<file path="src/rtl/pac_flash_writer.sv">
// pac_flash_writer: erases the flash save area, then programs the SDRAM PAC image into it page by page.
// Optional build macro PAC_WRITE_TIMEOUT_EN bounds each status poll loop to POLL_LIMIT reads.
module pac_flash_writer #(
    parameter logic [23:0] RAM_BASE    = 24'h77_E000,
    parameter logic [23:0] FLASH_BASE  = 24'h1F_0000,
    parameter int          IMAGE_BYTES = 8192,
    parameter logic [23:0] POLL_LIMIT  = 24'd4_000_000
) (
    input  logic        clk,
    input  logic        reset,
    input  logic        start,
    output logic        busy,
    output logic        done,
    output logic        error,
    output logic        ram_req,
    output logic [23:0] ram_addr,
    input  logic        ram_ack,
    input  logic [7:0]  ram_rdata,
    output logic        fl_req,
    output logic [1:0]  fl_op,
    output logic [23:0] fl_addr,
    output logic        fl_wvalid,
    output logic [7:0]  fl_wdata,
    input  logic        fl_wready,
    input  logic        fl_done,
    input  logic [7:0]  fl_status
);

    localparam int OFF_W = $clog2(IMAGE_BYTES) + 1;
    localparam int SEC_W = $clog2(IMAGE_BYTES / 4096) + 1;
    localparam logic [OFF_W-1:0] IMG_END  = OFF_W'(IMAGE_BYTES);
    localparam logic [OFF_W-1:0] PAGE_OFF = OFF_W'(256);
    localparam logic [SEC_W-1:0] SEC_END  = SEC_W'(IMAGE_BYTES / 4096);
    localparam logic [8:0]       PAGE_LEN = 9'd256;

    localparam logic [1:0] OP_WREN  = 2'd0;
    localparam logic [1:0] OP_ERASE = 2'd1;
    localparam logic [1:0] OP_PROG  = 2'd2;
    localparam logic [1:0] OP_RDSR  = 2'd3;

    typedef enum logic [3:0] {
        IDLE, ERASE_WREN, ERASE, ERASE_POLL,
        PROG_WREN, PROG, PROG_POLL, FINISH, FAIL
    } state_e;

    state_e             state_q, state_d;
    logic [SEC_W-1:0]   sector_q, sector_d;
    logic [OFF_W-1:0]   offset_q, offset_d;
    logic [8:0]         bcnt_q, bcnt_d;
    logic               ram_req_q, ram_req_d;
    logic [23:0]        ram_addr_q, ram_addr_d;
    logic               fl_wvalid_q, fl_wvalid_d;
    logic [7:0]         fl_wdata_q, fl_wdata_d;
    logic               poll_expired;
    logic               unused_ok;

`ifdef PAC_WRITE_TIMEOUT_EN
    logic [23:0] poll_q, poll_d;
    logic [23:0] poll_inc;
    logic        error_q, error_d;

    assign poll_inc     = poll_q + 24'd1;
    assign poll_expired = fl_status[0] && (poll_inc >= POLL_LIMIT);
    assign error        = error_q;
    assign unused_ok    = ^fl_status[7:1];

    always_comb begin
        poll_d  = poll_q;
        error_d = error_q;
        if (state_q == IDLE && start) error_d = 1'b0;
        if (state_d == FAIL && state_q != FAIL) error_d = 1'b1;
        if ((state_q == ERASE && state_d == ERASE_POLL) ||
            (state_q == PROG && state_d == PROG_POLL)) begin
            poll_d = '0;
        end else if ((state_q == ERASE_POLL || state_q == PROG_POLL) && fl_done) begin
            poll_d = poll_inc;
        end
    end

    always_ff @(posedge clk) begin
        if (reset) begin
            poll_q  <= '0;
            error_q <= 1'b0;
        end else begin
            poll_q  <= poll_d;
            error_q <= error_d;
        end
    end
`else
    assign poll_expired = 1'b0;
    assign error        = 1'b0;
    assign unused_ok    = ^{fl_status[7:1], POLL_LIMIT};
`endif

    always_comb begin
        state_d     = state_q;
        sector_d    = sector_q;
        offset_d    = offset_q;
        bcnt_d      = bcnt_q;
        ram_req_d   = ram_req_q;
        ram_addr_d  = ram_addr_q;
        fl_wvalid_d = fl_wvalid_q;
        fl_wdata_d  = fl_wdata_q;
        unique case (state_q)
            IDLE: begin
                if (start) begin
                    state_d  = ERASE_WREN;
                    sector_d = '0;
                    offset_d = '0;
                end
            end
            ERASE_WREN: if (fl_done) state_d = ERASE;
            ERASE:      if (fl_done) state_d = ERASE_POLL;
            ERASE_POLL: begin
                if (fl_done && !fl_status[0]) begin
                    sector_d = sector_q + 1'b1;
                    if (sector_d < SEC_END) begin
                        state_d = ERASE_WREN;
                    end else begin
                        offset_d = '0;
                        state_d  = PROG_WREN;
                    end
                end else if (fl_done && poll_expired) begin
                    state_d = FAIL;
                end
            end
            PROG_WREN: begin
                if (fl_done) begin
                    state_d    = PROG;
                    bcnt_d     = '0;
                    ram_req_d  = 1'b1;
                    ram_addr_d = RAM_BASE + 24'(offset_q);
                end
            end
            PROG: begin
                if (ram_req_q && ram_ack) begin
                    ram_req_d   = 1'b0;
                    fl_wvalid_d = 1'b1;
                    fl_wdata_d  = ram_rdata;
                end
                // next read starts only after this byte is handed over
                if (fl_wvalid_q && fl_wready) begin
                    fl_wvalid_d = 1'b0;
                    bcnt_d      = bcnt_q + 9'd1;
                    if (bcnt_d != PAGE_LEN) begin
                        ram_req_d  = 1'b1;
                        ram_addr_d = RAM_BASE + 24'(offset_q) + 24'(bcnt_d);
                    end
                end
                if (fl_done && bcnt_q == PAGE_LEN) state_d = PROG_POLL;
            end
            PROG_POLL: begin
                if (fl_done && !fl_status[0]) begin
                    offset_d = offset_q + PAGE_OFF;
                    state_d  = (offset_d < IMG_END) ? PROG_WREN : FINISH;
                end else if (fl_done && poll_expired) begin
                    state_d = FAIL;
                end
            end
            FINISH:  state_d = IDLE;
            FAIL:    state_d = IDLE;
            default: state_d = IDLE;
        endcase
    end

    always_comb begin
        fl_req  = 1'b0;
        fl_op   = OP_WREN;
        fl_addr = '0;
        busy    = 1'b0;
        done    = 1'b0;
        unique case (state_q)
            ERASE_WREN, PROG_WREN: begin
                fl_req = 1'b1;
                busy   = 1'b1;
            end
            ERASE: begin
                fl_req  = 1'b1;
                busy    = 1'b1;
                fl_op   = OP_ERASE;
                fl_addr = FLASH_BASE + (24'(sector_q) << 12);
            end
            PROG: begin
                fl_req  = 1'b1;
                busy    = 1'b1;
                fl_op   = OP_PROG;
                fl_addr = FLASH_BASE + 24'(offset_q);
            end
            ERASE_POLL, PROG_POLL: begin
                fl_req = 1'b1;
                busy   = 1'b1;
                fl_op  = OP_RDSR;
            end
            FINISH:  done = 1'b1;
            default: ;
        endcase
    end

    assign ram_req   = ram_req_q;
    assign ram_addr  = ram_addr_q;
    assign fl_wvalid = fl_wvalid_q;
    assign fl_wdata  = fl_wdata_q;

    always_ff @(posedge clk) begin
        if (reset) begin
            state_q     <= IDLE;
            sector_q    <= '0;
            offset_q    <= '0;
            bcnt_q      <= '0;
            ram_req_q   <= 1'b0;
            ram_addr_q  <= '0;
            fl_wvalid_q <= 1'b0;
            fl_wdata_q  <= '0;
        end else begin
            state_q     <= state_d;
            sector_q    <= sector_d;
            offset_q    <= offset_d;
            bcnt_q      <= bcnt_d;
            ram_req_q   <= ram_req_d;
            ram_addr_q  <= ram_addr_d;
            fl_wvalid_q <= fl_wvalid_d;
            fl_wdata_q  <= fl_wdata_d;
        end
    end

endmodule

</file>
<file path="config.mk">
export PLATFORM = ihp-sg13g2
export DESIGN_NAME = pac_flash_writer
export DESIGN_NICKNAME = d
export VERILOG_FILES = /design/src/rtl/pac_flash_writer.sv
export SDC_FILE = /design/constraint.sdc
export NUM_CORES = 1
export LEC_CHECK = 0
export BUFFER_PORTS_ARGS = -buffer_cell sg13g2_buf_1
export CAP_MARGIN = 40
export CORE_MARGIN = 20
export CORE_UTILIZATION = 45
export DETAILED_ROUTE_END_ITERATION = 16
export PLACE_DENSITY_LB_ADDON = 0.08
export SETUP_SLACK_MARGIN = 0.4
export SLEW_MARGIN = 40
export SYNTH_ARGS = -nofsm -noshare
export SYNTH_HDL_FRONTEND = slang
export SYNTH_SLANG_ARGS = --single-unit
</file>
<file path="constraint.sdc">
create_clock -name clk -period 1.2 [get_ports clk]
set_input_delay 0 -clock clk [delete_from_list [all_inputs] [get_ports clk]]
set_output_delay 0 -clock clk [all_outputs]
set_load 0.05 [all_outputs]
</file>
==> results.json, run 1 <==
{
  "syn_to_final_growth_pct": 51.9,
  "finalHoldViolations": 0,
  "holdCritPathClass": "in2reg",
  "finalSetupViolCount": 0,
  "power.total_mw": 3.96,
  "place_ws_ps": -13.8,
  "synth_area_leader_cell": "dfrbpq_1",
  "status": "finished clean",
  "io_pins": 86,
  "gp_congestion": 0.531,
  "rsz0062_at_grt": "true",
  "path_depth": 9,
  "period_share_pct": 99.4,
  "period_minus_slack_ps": 1190,
  "slowest_delay_ps": 220,
  "grt_pass1_vias": 3031,
  "path_clk_slew_ps": 60,
  "clock_skew_ps": 14.1,
  "ys_seq_elements": 47,
  "worst_pin_slew_ps": 254,
  "wl_metal3_um": 5790,
  "clock_path_buffers": 2,
  "post-route-worst-setup-slack_ps": 7.77,
  "leakage_nw": 254,
  "startpoint": "state_q[1]$_SDFFE_PP0P_",
  "syn_inst": 361,
  "avgSynthCellArea_um2": 14.4,
  "routed-wl-metal4_um": 554,
  "cp_cell_sequence": "buf_8, buf_16, buf_16, buf_8, nor2_2, a22oi_1, or2_1, o21ai_1, a21oi_1",
  "critical_path_buf_inv_count": 4,
  "ys_types": 35,
  "numClockSinks": 47,
  "max_cap_violations": 0,
  "slew_headroom_pct": 89.9,
  "yosysMostFrequentCell": "dfrbpq_1",
  "wirelength_um": 13000,
  "dpl.hpwl_um": 8620,
  "drc": 0,
  "grt_pass1_wl_um": 19100,
  "tap_cells": 0,
  "overflow": 0,
  "placed_area_mm2": 0.00629,
  "crit_path_end": "sector_q[1]$_SDFFE_PP0P_",
  "slew_violations": 0,
  "grt_max_degree": 9,
  "vias_per_cell": 5.48,
  "worstReg2RegStart": "state_q[1]$_SDFFE_PP0P_",
  "core_mm2": 0.0109,
  "start_util_pct": 47.7,
  "grt_usage_pct": 7.70,
  "clk_latency_ps": 240,
  "drt_iter0_markers": 209,
  "routed-via-count": 3057,
  "arrival_ps": 1320,
  "detail_route.wl_per_cell_um": 23.3,
  "worstPathMaxFanout": 3,
  "crit_path_top_delay_cell": "dfrbpq_2",
  "ys_seq_area_share_pct": 44.1,
  "ys.warnings.count": 1,
  "critical_path_class": "reg2reg",
  "drt_pass1_iterations": 4,
  "cts-htree-levels": 3,
  "wl_metal2_um": 6680,
  "fmax_mhz": 839,
  "crit_path_start_kind": "flop",
  "finish.net_count": 575,
  "fillers": 507,
  "drive_gt1_share_pct": 27.1,
  "ir_drop_v": 0.0177,
  "synth_area_mm2": 0.00522,
  "stdcell_area_mm2": 0.00793,
  "yosys.area.top_type_share_pct": 44.1,
  "crit_path_end_kind": "flop",
  "ys.flop_type": "dfrbpq_1",
  "place.port_buffers": 63,
  "synth_area_leaders": "dfrbpq_1, a21oi_1, nor2_1, buf_1, o21ai_1",
  "cts_buffers": 9,
  "grt_antenna_before_repair": 0,
  "cellPowerDensity_mw_per_mm2": 500,
  "whs_ps": 75.5,
  "die-area_mm2": 0.0218,
  "die_w_um": 148,
  "required_ps": 1320,
  "cts_tree": "built",
  "rr_endpoint": "sector_q[1]$_SDFFE_PP0P_",
  "r2r_setup_slack_ps": 8,
  "diodes": 0,
  "crit_family": "buffers and inverters",
  "ant_nets": 0,
  "die_h_um": 148,
  "drv_fanout": 0,
  "cts_root_buf": "buf_4",
  "ff2ff_path_depth": 9,
  "synthTopCellsByCount": "dfrbpq_1, a21oi_1, nor2_1",
  "core.rowCount": 27
}
==> kinds of logic after synthesis <==
group           share of synthesized area, %
other cells                            0.278
buf+inv                                 9.91
mux                                    0.348
compound gates                          18.9
flops                                   44.1
xor+xnor                                2.50
simple gates                            23.9
==> where the power goes <==
part	switching [mW]	internal (mW)
clock network	0.375	0.335
logic	0.501	0.590
registers	0.0197	2.14
==> metrics by stage <==
step / utilization (%) / setup TNS (ps) / cells
after floorplan: - / -94.2 / 421
after global placement: 57.6 / 0 / 492
after detailed placement: 57.6 / -13.8 / 492
after CTS: 67.8 / 0 / 545
after global routing: 72.5 / -1010 / 558
final: 72.5 / 0 / 558
==> how the worst min path moves through the flow <==
stage / start / to / slack, ps / cells after the start
global placement: ram_rdata[3] / fl_wdata[3]$_SDFFE_PP0P_ / 170 / 3
floorplan: ram_rdata[0] / fl_wdata[0]$_SDFFE_PP0P_ / 110 / 2
finish: reset / offset_q[10]$_SDFFE_PP0P_ / 80 / 4
detailed placement: ram_rdata[6] / fl_wdata[6]$_SDFFE_PP0P_ / 170 / 3
global route: ram_ack / ram_req$_SDFFE_PP0P_ / 70 / 4
CTS: ram_ack / ram_req$_SDFFE_PP0P_ / 60 / 4
==> metal layers <==
layer | up-vias | part of all wire [%] | track usage, %
Metal5 | - | 0 | 0
Metal4 | 0 | 4.3 | 0.149
Metal3 | 93 | 44 | 12.0
Metal2 | 1381 | 51 | 19.5
Metal1 | 1583 | - | -
==> worst min-delay path, stage by stage <==
cell and delay, ps:
buf_1 110, inv_1 70, nand2_1 50, o21ai_1 60
==> registers in the layout (all words and copies together), names as in the netlist <==
name,flops
bcnt_q,9
fl_wdata,8
fl_wvalid,1
offset_q,6
ram_addr,17
ram_req,1
sector_q,2
state_q,3
==> final cells by class <==
type	instances	area, um^2	share of cell area [%]
clock buffer	15	174	2.20
clock inverter	1	5.44	0.0687
inverter	12	72.6	0.916
multi-input combinational	254	2640	33.3
sequential	47	2320	29.3
tie	62	450	5.68
timing repair buffer	167	2260	28.6
==> cell usage in the layout (no fill, tap or decap), drive strengths merged <==
cell type    synthesis  layout
o21ai               30      30
nand2               36      36
inv                 12      13
tielo                1      15
nand4                4       4
nor2                42      42
a21o                 8       8
dlygate4sd3          0       9
nand3b               3       3
a221oi               1       1
tiehi                1      47
nor4                 4       4
or2                  4       4
xor2                 2       2
and4                 3       3
nor2b                8       8
and3                 3       3
mux2                 1       1
buf                 46     173
a21oi               45      45
nand2b               6       6
a22oi               17      17
dfrbpq              47      47
or3                  1       1
or4                  3       3
nand3               14      14
and2                 6       6
xnor2                7       7
nor3                 6       6
==> timing repair <==
item / 4_1_cts / 5_1_grt
hold buffers: 9 / 0
endpoints found under the setup margin: 63 / 63
endpoints found under the hold margin: 9 / 0
resized for setup: 106 / 51
cloned: 0 / 0
setup buffers: 28 / 13
pin swaps: 37 / 43
(Power assumes the default switching activity.)
==> run 2: changes to the inputs <==
--- a/config.mk
+++ b/config.mk
@@ -10,6 +10,7 @@
 export CORE_MARGIN = 20
 export CORE_UTILIZATION = 45
 export DETAILED_ROUTE_END_ITERATION = 16
+export GPL_TIMING_DRIVEN = 0
 export PLACE_DENSITY_LB_ADDON = 0.08
 export SETUP_SLACK_MARGIN = 0.4
 export SLEW_MARGIN = 40
==> run 2 against run 1 <==
The flow now finishes with violations (negative setup slack). Global-route usage is 0.63 points higher. Sequential power is essentially flat. Die area did not move. Cell count grew 4.8%. Sequential share of layout area shrank 1.5 points. Non-clock buffer count grew 28. Core utilization grew 3.7 points. Clock-buffer cell count down 1. Largest power group unchanged.
==> results.json, run 2 (same netlist as run 1, synthesis figures left out) <==
{
  "die_h_um": 148,
  "largest_reg_flops": 17,
  "gp_congestion": 0.538,
  "io_pins": 86,
  "wirelength_um": 14200,
  "path_clk_slew_ps": 50,
  "slew_headroom_pct": 87.6,
  "post-route-worst-setup-slack_ps": -123,
  "period_minus_slack_ps": 1320,
  "fillers": 466,
  "syn_to_final_growth_pct": 59.7,
  "drc": 0,
  "numClockSinks": 47,
  "diodes": 0,
  "dpl.hpwl_um": 9040,
  "cp_cell_sequence": "buf_8, buf_16, nand4_1, buf_4, nor4_2, buf_2, a21oi_2, buf_2, o21ai_1, a21oi_1",
  "crit_path_start_kind": "flop",
  "overflow": 0,
  "grt_usage_pct": 8.33,
  "routed-wl-metal4_um": 937,
  "clock_skew_ps": 11.4,
  "core_mm2": 0.0109,
  "slew_violations": 0,
  "clock_path_buffers": 2,
  "cts_buffers": 9,
  "drt_iter0_markers": 350,
  "finalHoldViolations": 0,
  "max_cap_violations": 0,
  "crit_path_top_delay_cell": "dfrbpq_1",
  "path_depth": 10,
  "crit_top_cell": "buf_2",
  "grt_max_degree": 9,
  "cts_root_buf": "buf_4",
  "place.port_buffers": 63,
  "wl_metal2_um": 7160,
  "start_util_pct": 47.7,
  "leakage_nw": 240,
  "finish.utilization_pct": 76.2,
  "vias_per_cell": 5.56,
  "detail_route.wl_per_cell_um": 24.4,
  "mostFrequentLayoutCell": "buf_1",
  "required_ps": 1320,
  "r2r_setup_slack_ps": -120,
  "routed-via-count": 3252,
  "status": "complete, but fails checks",
  "ant_nets": 0,
  "slowest_delay_ps": 190,
  "worstPathMaxFanout": 5,
  "cts-htree-levels": 3,
  "core.rowCount": 27,
  "grt_antenna_before_repair": 0,
  "holdPathStages": 4,
  "fmax_mhz": 756,
  "finalSetupViolCount": 41,
  "drv_fanout": 0,
  "holdCritPathClass": "in2reg",
  "crit_family": "buffers and inverters",
  "wl_metal3_um": 6120,
  "final_cell_mix": "buf_1, tiehi, dfrbpq_1, nor2_1",
  "top_layer": "Metal5",
  "ir_drop_v": 0.00533,
  "rsz0062_at_grt": "true",
  "drive_gt1_share_pct": 25.3,
  "crit_path_end_kind": "flop",
  "finish.net_count": 603,
  "ff2ff_path_depth": 10,
  "clk_latency_ps": 240,
  "whs_ps": 72.2,
  "cts_tree": "built",
  "critical_path_buf_inv_count": 5,
  "tap_cells": 0,
  "grt_pass1_vias": 3161,
  "die-area_mm2": 0.0218,
  "worst_pin_slew_ps": 311,
  "place_ws_ps": -756,
  "violations": "negative setup slack",
  "critical_path_class": "reg2reg",
  "arrival_ps": 1440,
  "period_share_pct": 110,
  "cellPowerDensity_mw_per_mm2": 468,
  "grt_pass1_wl_um": 20500,
  "die_w_um": 148,
  "drt_pass1_iterations": 4
}
==> run 2: cell types whose count changed in the layout (fill, tap and decap cells not counted), moves of 3 or more <==
cell and change:
buf_1 +15, nand2_1 +9, nand2_2 -9, buf_16 +7, buf_2 +6, dfrbpq_1 +4, dfrbpq_2 -4, buf_4 +3
buf_8 -3
==> run 2: metal layers <==
metal / vias up / global-route usage, %
Metal5: - / 0
Metal4: 2 / 0.0426
Metal3: 150 / 13.2
Metal2: 1448 / 21.0
Metal1: 1652 / -
==> run 2: worst paths after layout <==
check | from | endpoint
setup / recovery | bcnt_q[0]$_SDFFE_PP0P_ | ram_addr[12]$_SDFFE_PP0P_
setup reg to reg | bcnt_q[0]$_SDFFE_PP0P_ | ram_addr[12]$_SDFFE_PP0P_
hold reg to reg | ram_addr[0]$_SDFFE_PP0P_ | ram_addr[0]$_SDFFE_PP0P_
hold / removal | ram_ack | ram_req$_SDFFE_PP0P_
==> run 2: cell type report <==
class	instances	area, um^2	area share (%)
Timing Repair Buffer	149	2060	24.8
Tie cell	62	450	5.40
Sequential cell	47	2310	27.8
Inverter	12	81.6	0.980
Multi-Input combinational cell	254	2600	31.2
Clock inverter	1	5.44	0.0654
Clock buffer	14	167	2.00
Buffer	46	644	7.73
==> run 2: metrics by stage <==
step	power (mW)	std cells	TNS (ps)	area (um^2)
final	3.90	585	-2710	8330
after CTS	3.73	565	-1730	7710
after detailed placement	2.76	503	-16180	6390
after global placement	2.74	484	-1670	6250
after floorplan	2.64	421	-94.2	5790
after global routing	4.03	585	-6440	8330
==> run 2: worst register-to-register path, stage delays in order, from the launching register on <==
cell	delay (ps)
dfrbpq_1	190
buf_8	80
buf_16	70
nand4_1	130
buf_4	120
nor4_2	140
buf_2	140
a21oi_2	50
buf_2	110
o21ai_1	90
a21oi_1	70
==> run 2: what timing repair did <==
action,4_1_cts,5_1_grt
resized for setup,128,53
hold buffers,8,0
pin swaps,31,42
setup buffers,39,20
endpoints found under the setup margin,63,67
hold endpoints to repair,8,0
==> run 2: power breakdown <==
group	total [mW]	switching (mW)	internal, mW
registers	2.15	0.0141	2.14
logic	1.04	0.508	0.530
clock network	0.703	0.377	0.326
==> run 3: changes to the inputs <==
--- a/config.mk
+++ b/config.mk
@@ -8,11 +8,11 @@
 export BUFFER_PORTS_ARGS = -buffer_cell sg13g2_buf_1
 export CAP_MARGIN = 40
 export CORE_MARGIN = 20
-export CORE_UTILIZATION = 45
+export CORE_UTILIZATION = 40
 export DETAILED_ROUTE_END_ITERATION = 16
 export GPL_TIMING_DRIVEN = 0
 export PLACE_DENSITY_LB_ADDON = 0.08
-export SETUP_SLACK_MARGIN = 0.4
+export SETUP_SLACK_MARGIN = 0.3
 export SLEW_MARGIN = 40
 export SYNTH_ARGS = -nofsm -noshare
 export SYNTH_HDL_FRONTEND = slang
==> run 3 against run 2 <==
The run still ends with negative setup slack unresolved. Worst setup slack lost 9.9 ps. Clock-buffer cell count grew 1. Sequential cell count is the same. Register-to-register slack is essentially flat. Sequential power is essentially flat. Global-route usage shrank 0.78 points. Fmax shrank 0.74%. Non-clock buffer count grew 6. Critical path depth is the same. Cell area shrank 1.9%. Core utilization shrank 11 points. Largest power group unchanged.
==> results.json, run 3 (same netlist as run 1, synthesis figures left out) <==
{
  "finalHoldViolations": 0,
  "finalSetupViolCount": 44,
  "path_clk_slew_ps": 60,
  "max_cap_violations": 0,
  "final_cell_mix": "buf_1, tiehi, dfrbpq_1, buf_8, a21oi_1",
  "period_minus_slack_ps": 1330,
  "required_ps": 1200,
  "holdCritPathClass": "in2reg",
  "post-route-worst-setup-slack_ps": -133,
  "slew_headroom_pct": 86.1,
  "ant_nets": 0,
  "r2r_setup_slack_ps": -120,
  "start_util_pct": 41.8,
  "mostFrequentLayoutCell": "buf_1",
  "finish.net_count": 609,
  "wirelength_um": 13500,
  "dpl.hpwl_um": 9140,
  "vias_per_cell": 5.28,
  "place_ws_ps": -779,
  "multi_input_area_mm2": 0.00258,
  "wl_metal2_um": 6940,
  "regArea_mm2": 0.00231,
  "drt_iter0_markers": 271,
  "place.port_buffers": 63,
  "routed-via-count": 3123,
  "drv_fanout": 0,
  "arrival_ps": 1330,
  "critical_path_class": "reg2out",
  "worst_pin_slew_ps": 350,
  "clock_skew_ps": 10.9,
  "status": "complete, but fails checks",
  "holdPathStages": 3,
  "cellPowerDensity_mw_per_mm2": 483,
  "period_share_pct": 111,
  "gp_congestion": 0.505,
  "numClockSinks": 47,
  "diodes": 0,
  "wl_metal3_um": 5990,
  "grt_usage_pct": 7.55,
  "crit_path_end_kind": "primary output",
  "grt_max_degree": 9,
  "grt_pass1_wl_um": 20300,
  "cts_root_buf": "buf_4",
  "ff2ff_path_depth": 12,
  "cts-htree-levels": 3,
  "drt_pass1_iterations": 4,
  "crit_path_start_kind": "flop",
  "die_w_um": 154,
  "grt_antenna_before_repair": 0,
  "ir_drop_v": 0.00602,
  "leakage_nw": 335,
  "violations": "negative setup slack",
  "whs_ps": 43.3,
  "rsz0062_at_grt": "true",
  "largest_reg_flops": 17,
  "routed-wl-metal4_um": 583,
  "core.rowCount": 29,
  "io_pins": 86,
  "overflow": 0,
  "die_h_um": 154,
  "grt_pass1_vias": 3145,
  "detail_route.wl_per_cell_um": 22.9,
  "slew_violations": 0,
  "clock_path_buffers": 2,
  "power.total_mw": 3.94,
  "fillers": 623,
  "drive_gt1_share_pct": 22.3,
  "die-area_mm2": 0.0238,
  "syn_to_final_growth_pct": 56.6,
  "tap_cells": 0,
  "fmax_mhz": 750,
  "drc": 0,
  "cts_tree": "built",
  "core_mm2": 0.0125,
  "worstPathMaxFanout": 5,
  "cts_buffers": 9,
  "clk_latency_ps": 240
}
-- run 3: metrics by stage --
stage / cells / cell area [um^2] / utilization (%) / setup TNS [ps]
finish: 592 / 8170 / 65.5 / -3360
global route: 592 / 8170 / 65.5 / -7540
CTS: 572 / 7730 / 62.0 / -1870
detailed placement: 503 / 6290 / 50.5 / -17320
global placement: 484 / 6160 / 49.4 / -2020
floorplan: 421 / 5700 / - / -91.8
-- run 3: area by class of cell --
cell class	instances	area share, %
repair buffers	155	24.3
tie cells	62	5.51
multi-input cells	254	31.5
flip-flops and latches	47	28.3
inverters	12	0.889
clock inverters	1	0.0667
clock buffers	15	2.13
plain buffers	46	7.24
-- run 3: routing by layer --
| layer | track usage (%) | share of wire, % | vias to the layer above |
|---|---|---|---|
| Metal2 | 18.5 | 51 | 1372 |
| Metal5 | 0 | 0.23 | - |
| Metal4 | 0.116 | 4.3 | 6 |
| Metal1 | - | - | 1647 |
| Metal3 | 12.3 | 44 | 98 |
-- run 3: where the power goes --
group / total, mW / switching [mW] / internal (mW)
clock: 0.711 / 0.376 / 0.335
combinational: 1.08 / 0.501 / 0.575
sequential: 2.16 / 0.0163 / 2.14
-- run 3: worst paths after layout --
kind | from | to
max reg2reg | state_q[2]$_SDFFE_PP0P_ | bcnt_q[3]$_SDFFE_PP0P_
min | reset | offset_q[9]$_SDFFE_PP0P_
min reg2reg | fl_wdata[2]$_SDFFE_PP0P_ | fl_wdata[2]$_SDFFE_PP0P_
max | state_q[2]$_SDFFE_PP0P_ | fl_addr[18]
-- run 3: worst max-delay path: stages, from the launching register on --
cell,delay (ps)
dfrbpq_1,190
buf_8,80
buf_16,70
buf_1,80
buf_8,80
buf_8,70
buf_8,70
o21ai_1,110
buf_4,170
buf_8,90
buf_8,80
-- run 3: what timing repair did --
item | CTS | global route
setup endpoints to repair | 63 | 63
resized for setup | 137 | 33
setup buffers | 45 | 20
hold buffers | 8 | 0
endpoints found under the hold margin | 8 | 0
pin swaps | 36 | 30
